--- src/rtl/keypad_pkg.sv ---
// Shared types, constants and key-map helpers for the 4x4 keypad scanner.
// The key map follows the printed keypad legend, row by row.
package keypad_pkg;

  typedef enum logic [1:0] {
    ST_SCAN     = 2'd0,
    ST_DEBOUNCE = 2'd1,
    ST_HELD     = 2'd2,
    ST_RELEASE  = 2'd3
  } state_t;

  localparam logic [3:0] ROW_RESET = 4'b1110;

  function automatic logic [3:0] key_map(input logic [1:0] row, input logic [1:0] col);
    logic [3:0] code;
    case ({row, col})
      4'd0:    code = 4'h1;
      4'd1:    code = 4'h2;
      4'd2:    code = 4'h3;
      4'd3:    code = 4'hA;
      4'd4:    code = 4'h4;
      4'd5:    code = 4'h5;
      4'd6:    code = 4'h6;
      4'd7:    code = 4'hB;
      4'd8:    code = 4'h7;
      4'd9:    code = 4'h8;
      4'd10:   code = 4'h9;
      4'd11:   code = 4'hC;
      4'd12:   code = 4'hE;
      4'd13:   code = 4'h0;
      4'd14:   code = 4'hF;
      4'd15:   code = 4'hD;
      default: code = 4'h0;
    endcase
    return code;
  endfunction

  // Lowest-index active-low column wins when several read closed.
  function automatic logic [1:0] first_low_col(input logic [3:0] cols);
    logic [1:0] idx;
    if (cols[0] == 1'b0) begin
      idx = 2'd0;
    end else if (cols[1] == 1'b0) begin
      idx = 2'd1;
    end else if (cols[2] == 1'b0) begin
      idx = 2'd2;
    end else begin
      idx = 2'd3;
    end
    return idx;
  endfunction

endpackage

--- src/rtl/keypad_decode.sv ---
// Combinational translation of a latched row/column position to its hex key code.
module keypad_decode
  import keypad_pkg::*;
(
  input  logic [1:0] row,
  input  logic [1:0] col,
  output logic [3:0] code
);

  assign code = key_map(row, col);

endmodule

--- src/rtl/keypad_scanner.sv ---
// 4x4 keypad scanner: rotates an active-low row drive, debounces press and release
// of a single key, and strobes key_valid once per accepted press.
module keypad_scanner
  import keypad_pkg::*;
#(
  parameter int SCAN_CYCLES     = 2400,
  parameter int DEBOUNCE_CYCLES = 480000
) (
  input  logic       clk,
  input  logic       reset,
  input  logic [3:0] s_cols,
  output logic [3:0] rows,
  output logic [3:0] key,
  output logic       key_valid
);

  localparam int MAX_CYC = (SCAN_CYCLES > DEBOUNCE_CYCLES) ? SCAN_CYCLES : DEBOUNCE_CYCLES;
  localparam int CNT_W   = $clog2(MAX_CYC);
  localparam logic [CNT_W-1:0] SCAN_LAST = CNT_W'(SCAN_CYCLES - 1);
  localparam logic [CNT_W-1:0] DEB_LAST  = CNT_W'(DEBOUNCE_CYCLES - 1);
  localparam logic [CNT_W-1:0] CNT_ONE   = CNT_W'(1);

  state_t           state_r, state_s;
  logic [CNT_W-1:0] cnt_r, cnt_s;
  logic [1:0]       row_idx_r, row_idx_s;
  logic [1:0]       lat_row_r, lat_row_s;
  logic [1:0]       lat_col_r, lat_col_s;
  logic [3:0]       rows_r, rows_s;
  logic [3:0]       key_r, key_s;
  logic             key_valid_r, key_valid_s;
  logic [3:0]       code_s;
  logic             col_open_s;

  keypad_decode u_decode (
    .row  (lat_row_r),
    .col  (lat_col_r),
    .code (code_s)
  );

  // Next-state, counter, row-select and key-capture logic.
  always_comb begin
    state_s     = state_r;
    cnt_s       = cnt_r;
    row_idx_s   = row_idx_r;
    lat_row_s   = lat_row_r;
    lat_col_s   = lat_col_r;
    key_s       = key_r;
    key_valid_s = 1'b0;
    col_open_s  = s_cols[lat_col_r];

    case (state_r)
      ST_SCAN: begin
        if (cnt_r == SCAN_LAST) begin
          cnt_s = '0;
          if (s_cols != 4'b1111) begin
            lat_row_s = row_idx_r;
            lat_col_s = first_low_col(s_cols);
            state_s   = ST_DEBOUNCE;
          end else begin
            row_idx_s = row_idx_r + 2'd1;
          end
        end else begin
          cnt_s = cnt_r + CNT_ONE;
        end
      end
      ST_DEBOUNCE: begin
        if (col_open_s) begin
          state_s   = ST_SCAN;
          cnt_s     = '0;
          row_idx_s = row_idx_r + 2'd1;
        end else if (cnt_r == DEB_LAST) begin
          key_s       = code_s;
          key_valid_s = 1'b1;
          state_s     = ST_HELD;
          cnt_s       = '0;
        end else begin
          cnt_s = cnt_r + CNT_ONE;
        end
      end
      ST_HELD: begin
        // Other columns are ignored here: no rollover while a key is held.
        cnt_s = '0;
        if (col_open_s) begin
          state_s = ST_RELEASE;
        end else begin
          state_s = ST_HELD;
        end
      end
      ST_RELEASE: begin
        if (!col_open_s) begin
          state_s = ST_HELD;
          cnt_s   = '0;
        end else if (cnt_r == DEB_LAST) begin
          state_s   = ST_SCAN;
          cnt_s     = '0;
          row_idx_s = row_idx_r + 2'd1;
        end else begin
          cnt_s = cnt_r + CNT_ONE;
        end
      end
      default: begin
        state_s   = ST_SCAN;
        cnt_s     = '0;
        row_idx_s = 2'd0;
      end
    endcase

    rows_s = ~(4'b0001 << row_idx_s);
  end

  // State and output registers; reset aborts any press in progress.
  always_ff @(posedge clk or negedge reset) begin
    if (!reset) begin
      state_r     <= ST_SCAN;
      cnt_r       <= '0;
      row_idx_r   <= 2'd0;
      lat_row_r   <= 2'd0;
      lat_col_r   <= 2'd0;
      rows_r      <= ROW_RESET;
      key_r       <= 4'h0;
      key_valid_r <= 1'b0;
    end else begin
      state_r     <= state_s;
      cnt_r       <= cnt_s;
      row_idx_r   <= row_idx_s;
      lat_row_r   <= lat_row_s;
      lat_col_r   <= lat_col_s;
      rows_r      <= rows_s;
      key_r       <= key_s;
      key_valid_r <= key_valid_s;
    end
  end

  assign rows      = rows_r;
  assign key       = key_r;
  assign key_valid = key_valid_r;

endmodule

--- config.mk ---
export PLATFORM = asap7
export DESIGN_NAME = keypad_scanner
export DESIGN_NICKNAME = d
export VERILOG_FILES = /design/src/rtl/keypad_pkg.sv /design/src/rtl/keypad_decode.sv /design/src/rtl/keypad_scanner.sv
export SDC_FILE = /design/constraint.sdc
export NUM_CORES = 1
export LEC_CHECK = 0
export BUFFER_PORTS_ARGS = -buffer_cell BUFx2_ASAP7_75t_R
export CAP_MARGIN = 25
export CORE_ASPECT_RATIO = 1.25
export CORE_MARGIN = 1.5
export CORE_UTILIZATION = 44
export CORNER = BC
export DETAILED_ROUTE_END_ITERATION = 10
export SLEW_MARGIN = 20
export SYNTH_ARGS = -nofsm -noshare
export SYNTH_HDL_FRONTEND = slang
export SYNTH_SLANG_ARGS = --single-unit
--- constraint.sdc ---
# times in ps, capacitances in fF
create_clock -name clk -period 480 [get_ports clk]
set_input_delay 96 -clock clk [delete_from_list [all_inputs] [get_ports clk]]
set_output_delay 96 -clock clk [all_outputs]
set_load 5 [all_outputs]
== Word-level counts from Yosys, hierarchy flattened ==
Memory sizes are Yosys's and may differ from the RTL's. A register that Yosys moved wholly into a read port is not among the register bits.
Index checks and enable logic that the tools add are counted.
Storage, ports and cells
  bits in registers: 32
  bits in read-only memories: 64
  output and inout bits: 9
  memories kept: 1
Cells by class
  $add $sub $neg: 2
  magnitude comparators: 1
  equal/unequal tests: 10
  shift-type cells: 1
  mux-type cells: 27
  bitwise operators: 2
  reductions and logical operators: 5
Memory list
  (no name shown): depth 16, bits a word 4, rd ports 1, clocked after memory_dff 1, write ports 0, line keypad_pkg.sv:16  | case ({row, col})
Operators with widths (number)
  $mux W19: 4
  $pmux W19 S4: 1
  $mux W2: 13
  $add A19 B1 Y19 const B: 1
  $eq A19 B12 Y1 const B: 1
  $eq A19 B19 Y1 const B: 1
  $pmux W2 S4: 1
  $mux W1: 6
  $ne A3 B3 Y1 const B: 2
  $pmux W2 S3: 1
  $reduce_and A3 Y1: 2
  $eq A2 B2 Y1 const B: 2
  $ne A2 B2 Y1 const B: 2
  $ne A4 B4 Y1 const B: 1
  $not A4 Y4: 1
  $reduce_and A4 Y1: 1
  $shl A1 B2 Y4 const A: 1
  $lt A2 B3 Y1 const B: 1
  $add A2 B1 Y2 const B: 1
  $bmux W1 S2: 1
  $eq A2 B1 Y1 const B: 1
  $logic_not A2 Y1: 1
  $logic_not A1 Y1: 1
  $not A1 Y1: 1

== Longest topological paths before layout ==
Gate-level depths: netlist of the first run.
  depth in word-level cells: 6
  depth in mapped cells: 9

== By module ==
From an unflattened synthesis of the first run, not the netlist that was laid out.
Unflattened totals
  cell total of the unflattened synthesis: 212
  area, all modules: 31.128 um^2
By module, submodules not included
  keypad_scanner: instances 1, cells an instance 193, area each 29.189 um^2, seq. area each 13.647 um^2
  keypad_decode: instances 1, cells an instance 19, area each 1.939 um^2, seq. area each 0.000 um^2

== Worst setup path before layout of the first run ==
Ideal clock, no wire load.
  kind: input to register
  from: in s_cols[2]
  to: reg cnt_r[14]
  arrival: 238.7 ps
  required time: 474.1 ps
  slack: 235.3 ps
  stages on the path: 8
  path through: INVx1 > OA211x2 > BUFx6f > OA21x2 > OA211x2 > BUFx6f > BUFx12f > OA211x2
On the way
  word-level cells in the longest chain between the ends: 4
  elaborated cells on any way between the ends: 5
  those cells by class: mux (5)
RTL lines
  start, declared: line keypad_scanner.sv:11  | input logic [3:0] s_cols,
  $bmux W1 S2 (*): line keypad_scanner.sv:49  | col_open_s = s_cols[lat_col_r];
  $mux W1 (not written as such) (*): line keypad_scanner.sv:49
  $mux W19, on equally long branches: line keypad_scanner.sv:90, keypad_scanner.sv:67
  $pmux W19 S4 (*): line keypad_scanner.sv:51  | case (state_r)
  via cnt_s[14]: line keypad_scanner.sv:24  | logic [CNT_W-1:0] cnt_r, cnt_s;
  end signal, assigned: line keypad_scanner.sv:124  | cnt_r <= cnt_s;
  end, declared: line keypad_scanner.sv:24
The timed path passes the listed nets; every way through them passes the cells marked *. The select of a mux whose other input is x is not followed.
A chain may end at the register's enable or synchronous reset.

== Worst setup path after layout of the first run ==
  from: reg cnt_r[0]
  to: reg cnt_r[18]
On the way
  word-level cells in the longest chain between the ends: 4
  elaborated cells on any way between the ends: 8
  those cells by class: add/sub (1); eq/ne (2); mux (5)
RTL lines (line)
  $add A19 B1 Y19 / $eq A19 B19 Y1 (equally long branches)
  $mux W19: keypad_scanner.sv:71, keypad_scanner.sv:93
  $mux W19, on equally long branches: keypad_scanner.sv:90, keypad_scanner.sv:67
  $pmux W19 S4 (*): keypad_scanner.sv:51
  via cnt_s[18]: keypad_scanner.sv:24
The timed path passes the listed nets; every way through them passes the cells marked *.

==> run metrics, run 1 <==
Mean Syn Cell Area 0.148 um^2; GP Congestion 0.538; Max-Cap Viols 0; worst path arrival time 273 ps; io pins 15; Vias 2085; RSZ-0062 raised after global routing false; core area 69.9 um^2; final setup violation count 0; total grt overflow 0; # fillers 399; area leader, netlist DFFASRHQNx1; M4 WL 26 um; Clk Latency, worst-skew pair 39 ps; Startpoint Class register; share of layout cells above drive strength 1 0.309; hpwl dp 390 um; CP Cell Sequence OR5x1 > OR3x1 > OR3x1 > XOR2x2 > OA21x2; hold_buf cts 0; drt total wl 538 um; yosys warns 1; H-tree depth 2; R2R setup slack 233 ps; TritonRoute pass-1 iters 3; outcome finished, final reports clean; Num CTS Buffers 5; CTS tree done; top cell type's share of synthesized area 0.424; Initial Util 0.460; Max rail drop VDD 0.00176 V; WP buf/inv 0; Seq/Total Area, Yosys 0.424; M2 wire length 210 um; post-route clock period utilization 0.514; post-CTS setup buffer count 0; cells resized by post-CTS repair 0; Area contributors post-synth DFFASRHQNx1 (42%), OA211x2 (6.5%), OA21x2 (5.7%); drt initial violations 75; crit-path leading delay family simple AND/OR/NAND/NOR gates; PD cells 8080 nW/um^2; Post-synth top flop DFFASRHQNx1; GRT Resource Usage Total 0.0501; CTS clk-pin slew, worst paths 26 ps; CP dominant cell by count OR3x1; FP Rows 34; Cells after Synth 218; # nets final 267; CP Data Required Time 506 ps; Final Hold Vio Count 0; Cell variety after synth 36; asr flop ratio synth 1.00; die area 134 um^2; worst-margin pin slew 124 ps; CP max FO 9; Port Buffers 14; Seq cells post-synth 36; cell area after synthesis 32.2 um^2; CP max-delay cell DFFASRHQNx1; vias in the first global route 1942; clock sinks 36; Period minus WS final 247 ps; Max Clk Rate 4.05 GHz; Wirelength per Cell 1.63 um; DRC Markers 0; hold path cells 2; CTS root buf BUFx2; first-pass GRT wire length 885 um; Slew Limit Headroom 0.613; Hold Startpoint key[1]; largest net degree at the start of global routing 37; P&R area growth vs syn 12.0%; Clock Skews 3.66 ps; number of cells on the worst reg-to-reg path 5; P_leak 17.7 nW; Final Max Tran Viols 0; Critical R2R Capture cnt_r[18]; Critical Path End Type register; Diodes inserted 0; Util after Layout 0.515; Die W 10.6 um; max incr delay on CP 58 ps; Max Root-Sink Buffers 2; antenna viol nets, final 0; die height 12.6 um; WL M3 290 um; vias per inst 6.32; hold crit path type reg2reg; CP Class reg2reg; R2R Path Start cnt_r[0]; Setup TNS 0 ps; Hold Path End key[1]
-- final cells by class --
type                    instances  area, um^2  area share
inverters                      26        1.15      0.0320
well taps                      68        1.98      0.0550
tie cells                      36        1.57      0.0437
multi-input cells             142        15.9       0.440
flip-flops and latches         36        13.6       0.379
repair buffers                 14        1.02      0.0283
clock inverters                 1      0.0729     0.00202
clock buffers                   7       0.714      0.0198
-- worst reg2reg max path: stages, from the launching register on --
cell and delay (ps):
DFFASRHQNx1 58, OR5x1 55, OR3x1 48, OR3x1 32
XOR2x2 26, OA21x2 16
-- sequential cells by signal, summed over array words and instances, names as in the netlist --
register / flops
lat_row_r: 2
row_idx_r: 2
key_valid: 1
cnt_r: 19
rows: 4
state_r: 2
key: 4
lat_col_r: 2
-- cell families after synthesis --
family	after synthesis	synth area share
compound gates	64	0.242
buf+inv	39	0.0816
xor+xnor	7	0.0349
simple gates	71	0.216
flops	36	0.424
other cells	1	0.00136
-- placed cells by master, fill, tap and decap left out --
cell	n
OA22x2	1
OR3x1	11
AOI211x1	1
OR5x1	3
INVx2	1
NOR3x1	3
TIEHIx1	36
INVx3	1
XOR2x2	5
XNOR2x2	2
AND4x1	9
OAI21x1	6
OA21x2	18
DFFASRHQNx1	36
OR2x2	5
AOI22x1	1
OR3x2	1
AO31x2	1
AND5x1	4
AOI21x1	2
OA211x2	18
AND3x1	6
AO211x2	4
OA31x2	1
AND2x2	1
AO22x1	1
AO21x1	9
BUFx2	19
BUFx8	2
OAI22x1	1
NAND3x1	2
INVx1	25
NAND2x1	19
NOR2x1	6
AND4x2	1
-- synth_stat cells (all sizes together) (3+ instances only) --
master and count:
DFFASRHQN 36, INV 26, NAND2 19, OA211 18, OA21 18, BUF 13
OR3 12, AND4 10, AO21 9, AND3 6, NOR2 6, OAI21 6
OR2 5, XOR2 5, AND5 4, AO211 4, NOR3 3, OR5 3
-- metal layers --
layer,vias up,part of all wire,track usage
M7,-,0,0
M6,0,0,0
M5,0,0.019,0.0129
M4,10,0.048,0.0128
M3,69,0.54,0.112
M2,1186,0.39,0.103
M1,820,-,-
-- where the power goes --
group | internal, mW | total, mW | leakage [nW] | switching [mW]
sequential | 0.106 | 0.124 | 3.87 | 0.0185
clock | 0.0339 | 0.0733 | 0.571 | 0.0394
combinational | 0.0484 | 0.0935 | 13.3 | 0.0451
-- how the worst max path moves through the flow --
| stage | start | end | cells after the start |
|---|---|---|---|
| after floorplan | s_cols[2] | cnt_r[14] | 8 |
| after global placement | s_cols[1] | cnt_r[12] | 6 |
| after detailed placement | s_cols[1] | cnt_r[3] | 6 |
| after CTS | cnt_r[0] | cnt_r[18] | 5 |
| after global routing | cnt_r[0] | cnt_r[18] | 5 |
| final | cnt_r[0] | cnt_r[18] | 5 |
-- stage by stage --
stage	worst slack [ps]	cell area [um^2]	power [mW]	hold WS, ps	cells
5_1_grt	228	36.0	0.301	51.1	330
6_report	233	36.0	0.291	48.4	330
3_3_place_gp	218	35.2	0.221	48.2	322
2_1_floorplan	235	33.7	0.207	50.8	253
4_1_cts	235	36.0	0.293	48.7	330
3_5_place_dp	217	35.2	0.221	48.0	322
(Power assumes the default switching activity.)
==> inputs of run 2 (changes only) <==
--- a/config.mk
+++ b/config.mk
@@ -5,6 +5,7 @@
 export SDC_FILE = /design/constraint.sdc
 export NUM_CORES = 1
 export LEC_CHECK = 0
+export ABC_AREA = 1
 export BUFFER_PORTS_ARGS = -buffer_cell BUFx2_ASAP7_75t_R
 export CAP_MARGIN = 25
 export CORE_ASPECT_RATIO = 1.25
==> constraint.sdc (replaced) <==
# times in ps, capacitances in fF
create_clock -name clk -period 240 [get_ports clk]
set_input_delay 48 -clock clk [delete_from_list [all_inputs] [get_ports clk]]
set_output_delay 48 -clock clk [all_outputs]
set_load 5 [all_outputs]
==> run 2 against run 1 <==
Compared with the run above:
- combinational power fell by 76%
- clock skew rose by 0.11 ps
- sequential power rose by 9.7%
- synthesized area rose by 13%
- clock power rose by 79%
- cell area rose by 15%
- cell count rose by 21%
- die area rose by 9.6%
- maximum frequency rose by 8.4%
- non-clock buffer count rose by 13
- critical path type unchanged
==> run metrics, run 2 <==
outcome finished, final reports clean; crit path to cnt_r[18]; CP Data Required Time 266 ps; CP max FO 11; Max rail drop VDD 0.00342 V; Port Buffers 14; number of cells on the worst reg-to-reg path 8; Diodes inserted 0; Die W 11.1 um; commonest non-fill, non-tap cells in the layout INVx1 (44), NAND2x1 (38), DFFASRHQNx1 (36), TIEHIx1 (36), NOR2x1 (30); P_leak 22.2 nW; Biggest register cnt_r; drt initial violations 37; post-CTS setup buffer count 0; # fillers 461; Max Root-Sink Buffers 2; Final Max Tran Viols 0; CP Class reg2reg; Cells after Synth 266; synth cell count leaders INVx1 (44), NAND2x1 (38), DFFASRHQNx1 (36), NOR2x1 (30); Post-DP Area 40.8 um^2; post-route cell area 41.5 um^2; R2R Path Start cnt_r[0]; core area 80.9 um^2; CTS root buf BUFx2; most common cell after layout, fill and taps aside INVx1; DRC Markers 0; Num CTS Buffers 5; RSZ-0062 raised after global routing false; worst path arrival time 254 ps; vias per inst 5.43; Max Clk Rate 4.39 GHz; post-route clock period utilization 0.949; hold crit path type in2async; P&R area growth vs syn 14.2%; Vias 2167; H-tree depth 2; Period minus WS final 228 ps; TritonRoute pass-1 iters 2; final setup violation count 0; Slew Limit Headroom 0.768; hold slack 16.8 ps; Max-Cap Viols 0; share of layout cells above drive strength 1 0.249; Initial Util 0.449; Post-synth top flop DFFASRHQNx1; asr flop ratio synth 1.00; Clock Skews 3.77 ps; Mean Syn Cell Area 0.137 um^2; Clk Latency, worst-skew pair 39 ps; # nets final 330; Wirelength per Cell 1.40 um; GP Congestion 0.527; Seq cells post-synth 36; hold_buf cts 0; cell area after synthesis 36.4 um^2; R2R setup slack 12 ps; CTS tree done; Cell variety after synth 35; GRT Resource Usage Total 0.0499; die area 147 um^2; yosys warns 1; dpl ws 16.3 ps; CP Launch Point cnt_r[0]; hpwl dp 456 um; Util after Layout 0.513; Area contributors post-synth DFFASRHQNx1 (38%), NAND2x1 (9.1%), NOR2x1 (7.2%); total grt overflow 0; max reg flops 19; vias in the first global route 2116; die height 13.2 um; Critical Path End Type register; largest net degree at the start of global routing 21; first-pass GRT wire length 954 um; PD cells 6950 nW/um^2; count leader, synth INVx1; clock sinks 36; drt total wl 560 um; final setup margin 12.3 ps; Setup TNS 0 ps; Critical R2R Capture cnt_r[18]; io pins 15; top cell type's share of synthesized area 0.375; antenna viol nets, final 0; FP Rows 37; CTS clk-pin slew, worst paths 25 ps; Startpoint Class register; cells resized by post-CTS repair 0; Seq/Total Area, Yosys 0.375; worst-margin pin slew 74.1 ps; area leader, netlist DFFASRHQNx1; Final Hold Vio Count 0
-- run 2: area by class of cell --
| class | instances | area [um^2] | share of cell area |
|---|---|---|---|
| multi-input combinational | 170 | 19.0 | 0.458 |
| sequential | 36 | 13.6 | 0.329 |
| timing repair buffer | 27 | 2.22 | 0.0534 |
| inverter | 48 | 2.22 | 0.0534 |
| tap | 74 | 2.16 | 0.0520 |
| tie | 36 | 1.57 | 0.0379 |
| clock buffer | 8 | 0.685 | 0.0165 |
-- run 2: per-layer routing --
metal	part of all wire	global-route usage	wire (um)	vias up
M7	0	0	0	-
M6	0	0	0	0
M5	0.018	0.0146	10	0
M4	0.041	0.0141	23	7
M3	0.54	0.110	305	60
M2	0.39	0.101	221	1200
M1	-	-	-	900
-- run 2: through the flow --
step	power, mW	std cells
6_report	0.289	399
2_1_floorplan	0.153	301
5_1_grt	0.300	399
3_3_place_gp	0.163	391
4_1_cts	0.292	399
3_5_place_dp	0.163	391
-- run 2: cell families (layout without fill, tap and decap cells) --
logic type,after synthesis,count (layout),share of synthesized area
buffers and inverters,59,83,0.100
AO/OA/AOI/OAI,38,38,0.111
other,1,36,0.00120
AND/OR/NAND/NOR,119,119,0.355
flip-flops,36,36,0.375
XOR/XNOR,13,13,0.0573
-- run 2: worst max-delay path, cell delays in order (launching register included) --
cell         delay (ps)
DFFASRHQNx1          54
NOR2x2               17
NAND2x2              22
NOR2x2               24
NAND3x2              21
OAI21x1              17
OA21x2               19
BUFx6f               20
NOR2x1               11
-- run 2: how the worst min path moves through the flow --
stage                start      endpoint  slack (ps)  cells past startpoint
global placement    key[3]        key[3]          48                      2
CTS                  reset  lat_col_r[0]          16                      1
finish               reset        key[0]          17                      1
global route         reset  lat_col_r[0]          15                      1
detailed placement  key[3]        key[3]          48                      2
floorplan            reset       rows[1]          22                      0
-- run 2: power breakdown --
group / leakage (nW) / total, mW / internal, mW / switching [mW]
sequential: 3.77 / 0.136 / 0.135 / 0.000919
combinational: 18.0 / 0.0221 / 0.00586 / 0.0163
clock: 0.457 / 0.131 / 0.0573 / 0.0734
total: 22.2 / 0.289 / 0.198 / 0.0906
==> inputs of run 3 (changes only) <==
--- a/config.mk
+++ b/config.mk
@@ -5,7 +5,6 @@
 export SDC_FILE = /design/constraint.sdc
 export NUM_CORES = 1
 export LEC_CHECK = 0
-export ABC_AREA = 1
 export BUFFER_PORTS_ARGS = -buffer_cell BUFx2_ASAP7_75t_R
 export CAP_MARGIN = 25
 export CORE_ASPECT_RATIO = 1.25
==> run 3 against run 2 <==
Compared with the run above:
- clock-buffer cell count is the same
- critical endpoint is now lat_col_r[0]
- flip-flop and latch count unchanged
- core utilization increased by 2.0 points
==> run metrics, run 3 (same netlist as run 1, synthesis figures left out) <==
outcome finished, final reports clean; largest net degree at the start of global routing 22; Clock power frac 0.282; FP Rows 34; core area 69.9 um^2; share of layout cells above drive strength 1 0.339; P_leak 19.3 nW; dpl cells 334; Max rail drop VDD 0.00360 V; TritonRoute pass-1 iters 3; worst path arrival time 245 ps; dpl ws 25.9 ps; CTS clk-pin slew, worst paths 25 ps; CTS root buf BUFx2; Max Root-Sink Buffers 2; Final Hold Vio Count 0; die area 134 um^2; final setup margin 20.1 ps; GP Congestion 0.524; Final Max Tran Viols 0; vias in the first global route 1986; hold crit path type in2async; max reg flops 19; Clock Skews 3.05 ps; Die W 10.6 um; Setup TNS 0 ps; fin cells 342; post-route cell area 37.3 um^2; GRT Resource Usage Total 0.0516; H-tree depth 2; hpwl dp 427 um; Diodes inserted 0; Vias 2130; antenna viol nets, final 0; # nets final 279; CP Data Required Time 265 ps; clock sinks 36; first-pass GRT wire length 921 um; Post-DP Area 36.3 um^2; Clk Latency, worst-skew pair 38 ps; Psw 0.209 mW; Critical Path End Type register; Max-Cap Viols 0; multi-input logic area 15.9 um^2; Wirelength per Cell 1.61 um; io pins 15; Comb power frac 0.341; drt initial violations 25; Biggest register cnt_r; Reg area 13.6 um^2; total grt overflow 0; commonest non-fill, non-tap cells in the layout DFFASRHQNx1 (36), TIEHIx1 (36), INVx1 (25); Flop pwr share 0.377; die height 12.6 um; drt total wl 549 um; CP Class reg2reg; Initial Util 0.460; post-route clock period utilization 0.916; vias per inst 6.23; Num CTS Buffers 5; hold_buf cts 0; Sw Ratio 0.329; PD cells 17000 nW/um^2; Port Buffers 14; P&R area growth vs syn 15.9%; CTS tree done; RSZ-0062 raised after global routing false; CP max FO 6; Startpoint Class register; Max Clk Rate 4.55 GHz; Period minus WS final 220 ps; Int Pwr 0.425 mW; Slew Limit Headroom 0.766; cells resized by post-CTS repair 0; post-CTS setup buffer count 0; final setup violation count 0; worst-margin pin slew 74.8 ps; DRC Markers 0; # fillers 389; Util after Layout 0.534
run 3: metrics by stage:
stage / total power [mW] / hold WS [ps]
6_report: 0.634 / 15.3
3_3_place_gp: 0.460 / 47.8
2_1_floorplan: 0.413 / 22.2
3_5_place_dp: 0.462 / 48.6
5_1_grt: 0.655 / 14.3
4_1_cts: 0.638 / 15.8
run 3: final timing paths:
kind                            from            to  slack (ps)  depth (start not counted)
max                         cnt_r[2]  lat_col_r[0]          20                          6
min                            reset       rows[0]          15                          1
max reg2reg                 cnt_r[2]  lat_col_r[0]          20                          6
min reg2reg                   key[1]        key[1]          49                          2
max in group asynchronous      reset      cnt_r[9]         172                          2
min in group clk           s_cols[0]  lat_col_r[1]          27                          3
run 3: per-layer routing:
metal  up-vias  track usage  wire (um)
M5           0       0.0147         13
M7           -            0          0
M6           0            0          0
M1         844            -          -
M3          66        0.116        306
M4           9       0.0158         25
M2        1211        0.102        204
run 3: worst max-delay path, cell delays in order (launching register included):
cell         delay [ps]
DFFASRHQNx1          52
OR5x1                44
BUFx3                22
INVx1                 9
AND5x1               41
AND4x1               26
AO21x1               12
run 3: power by group through the flow:
stage | combinational (mW) | clock (mW) | sequential (mW)
2_1_floorplan | 0.164 | 0 | 0.250
3_5_place_dp | 0.217 | 0 | 0.245
3_3_place_gp | 0.216 | 0 | 0.244
4_1_cts | 0.218 | 0.181 | 0.239
6_report | 0.216 | 0.179 | 0.239
5_1_grt | 0.226 | 0.188 | 0.241
run 3: final cells by class:
| cell class | instances | share of cell area |
|---|---|---|
| Inverter | 26 | 0.0309 |
| Clock buffer | 8 | 0.0270 |
| Timing Repair Buffer | 26 | 0.0555 |
| Tie cell | 36 | 0.0422 |
| Tap cell | 68 | 0.0532 |
| Multi-Input combinational cell | 142 | 0.425 |
| Sequential cell | 36 | 0.366 |
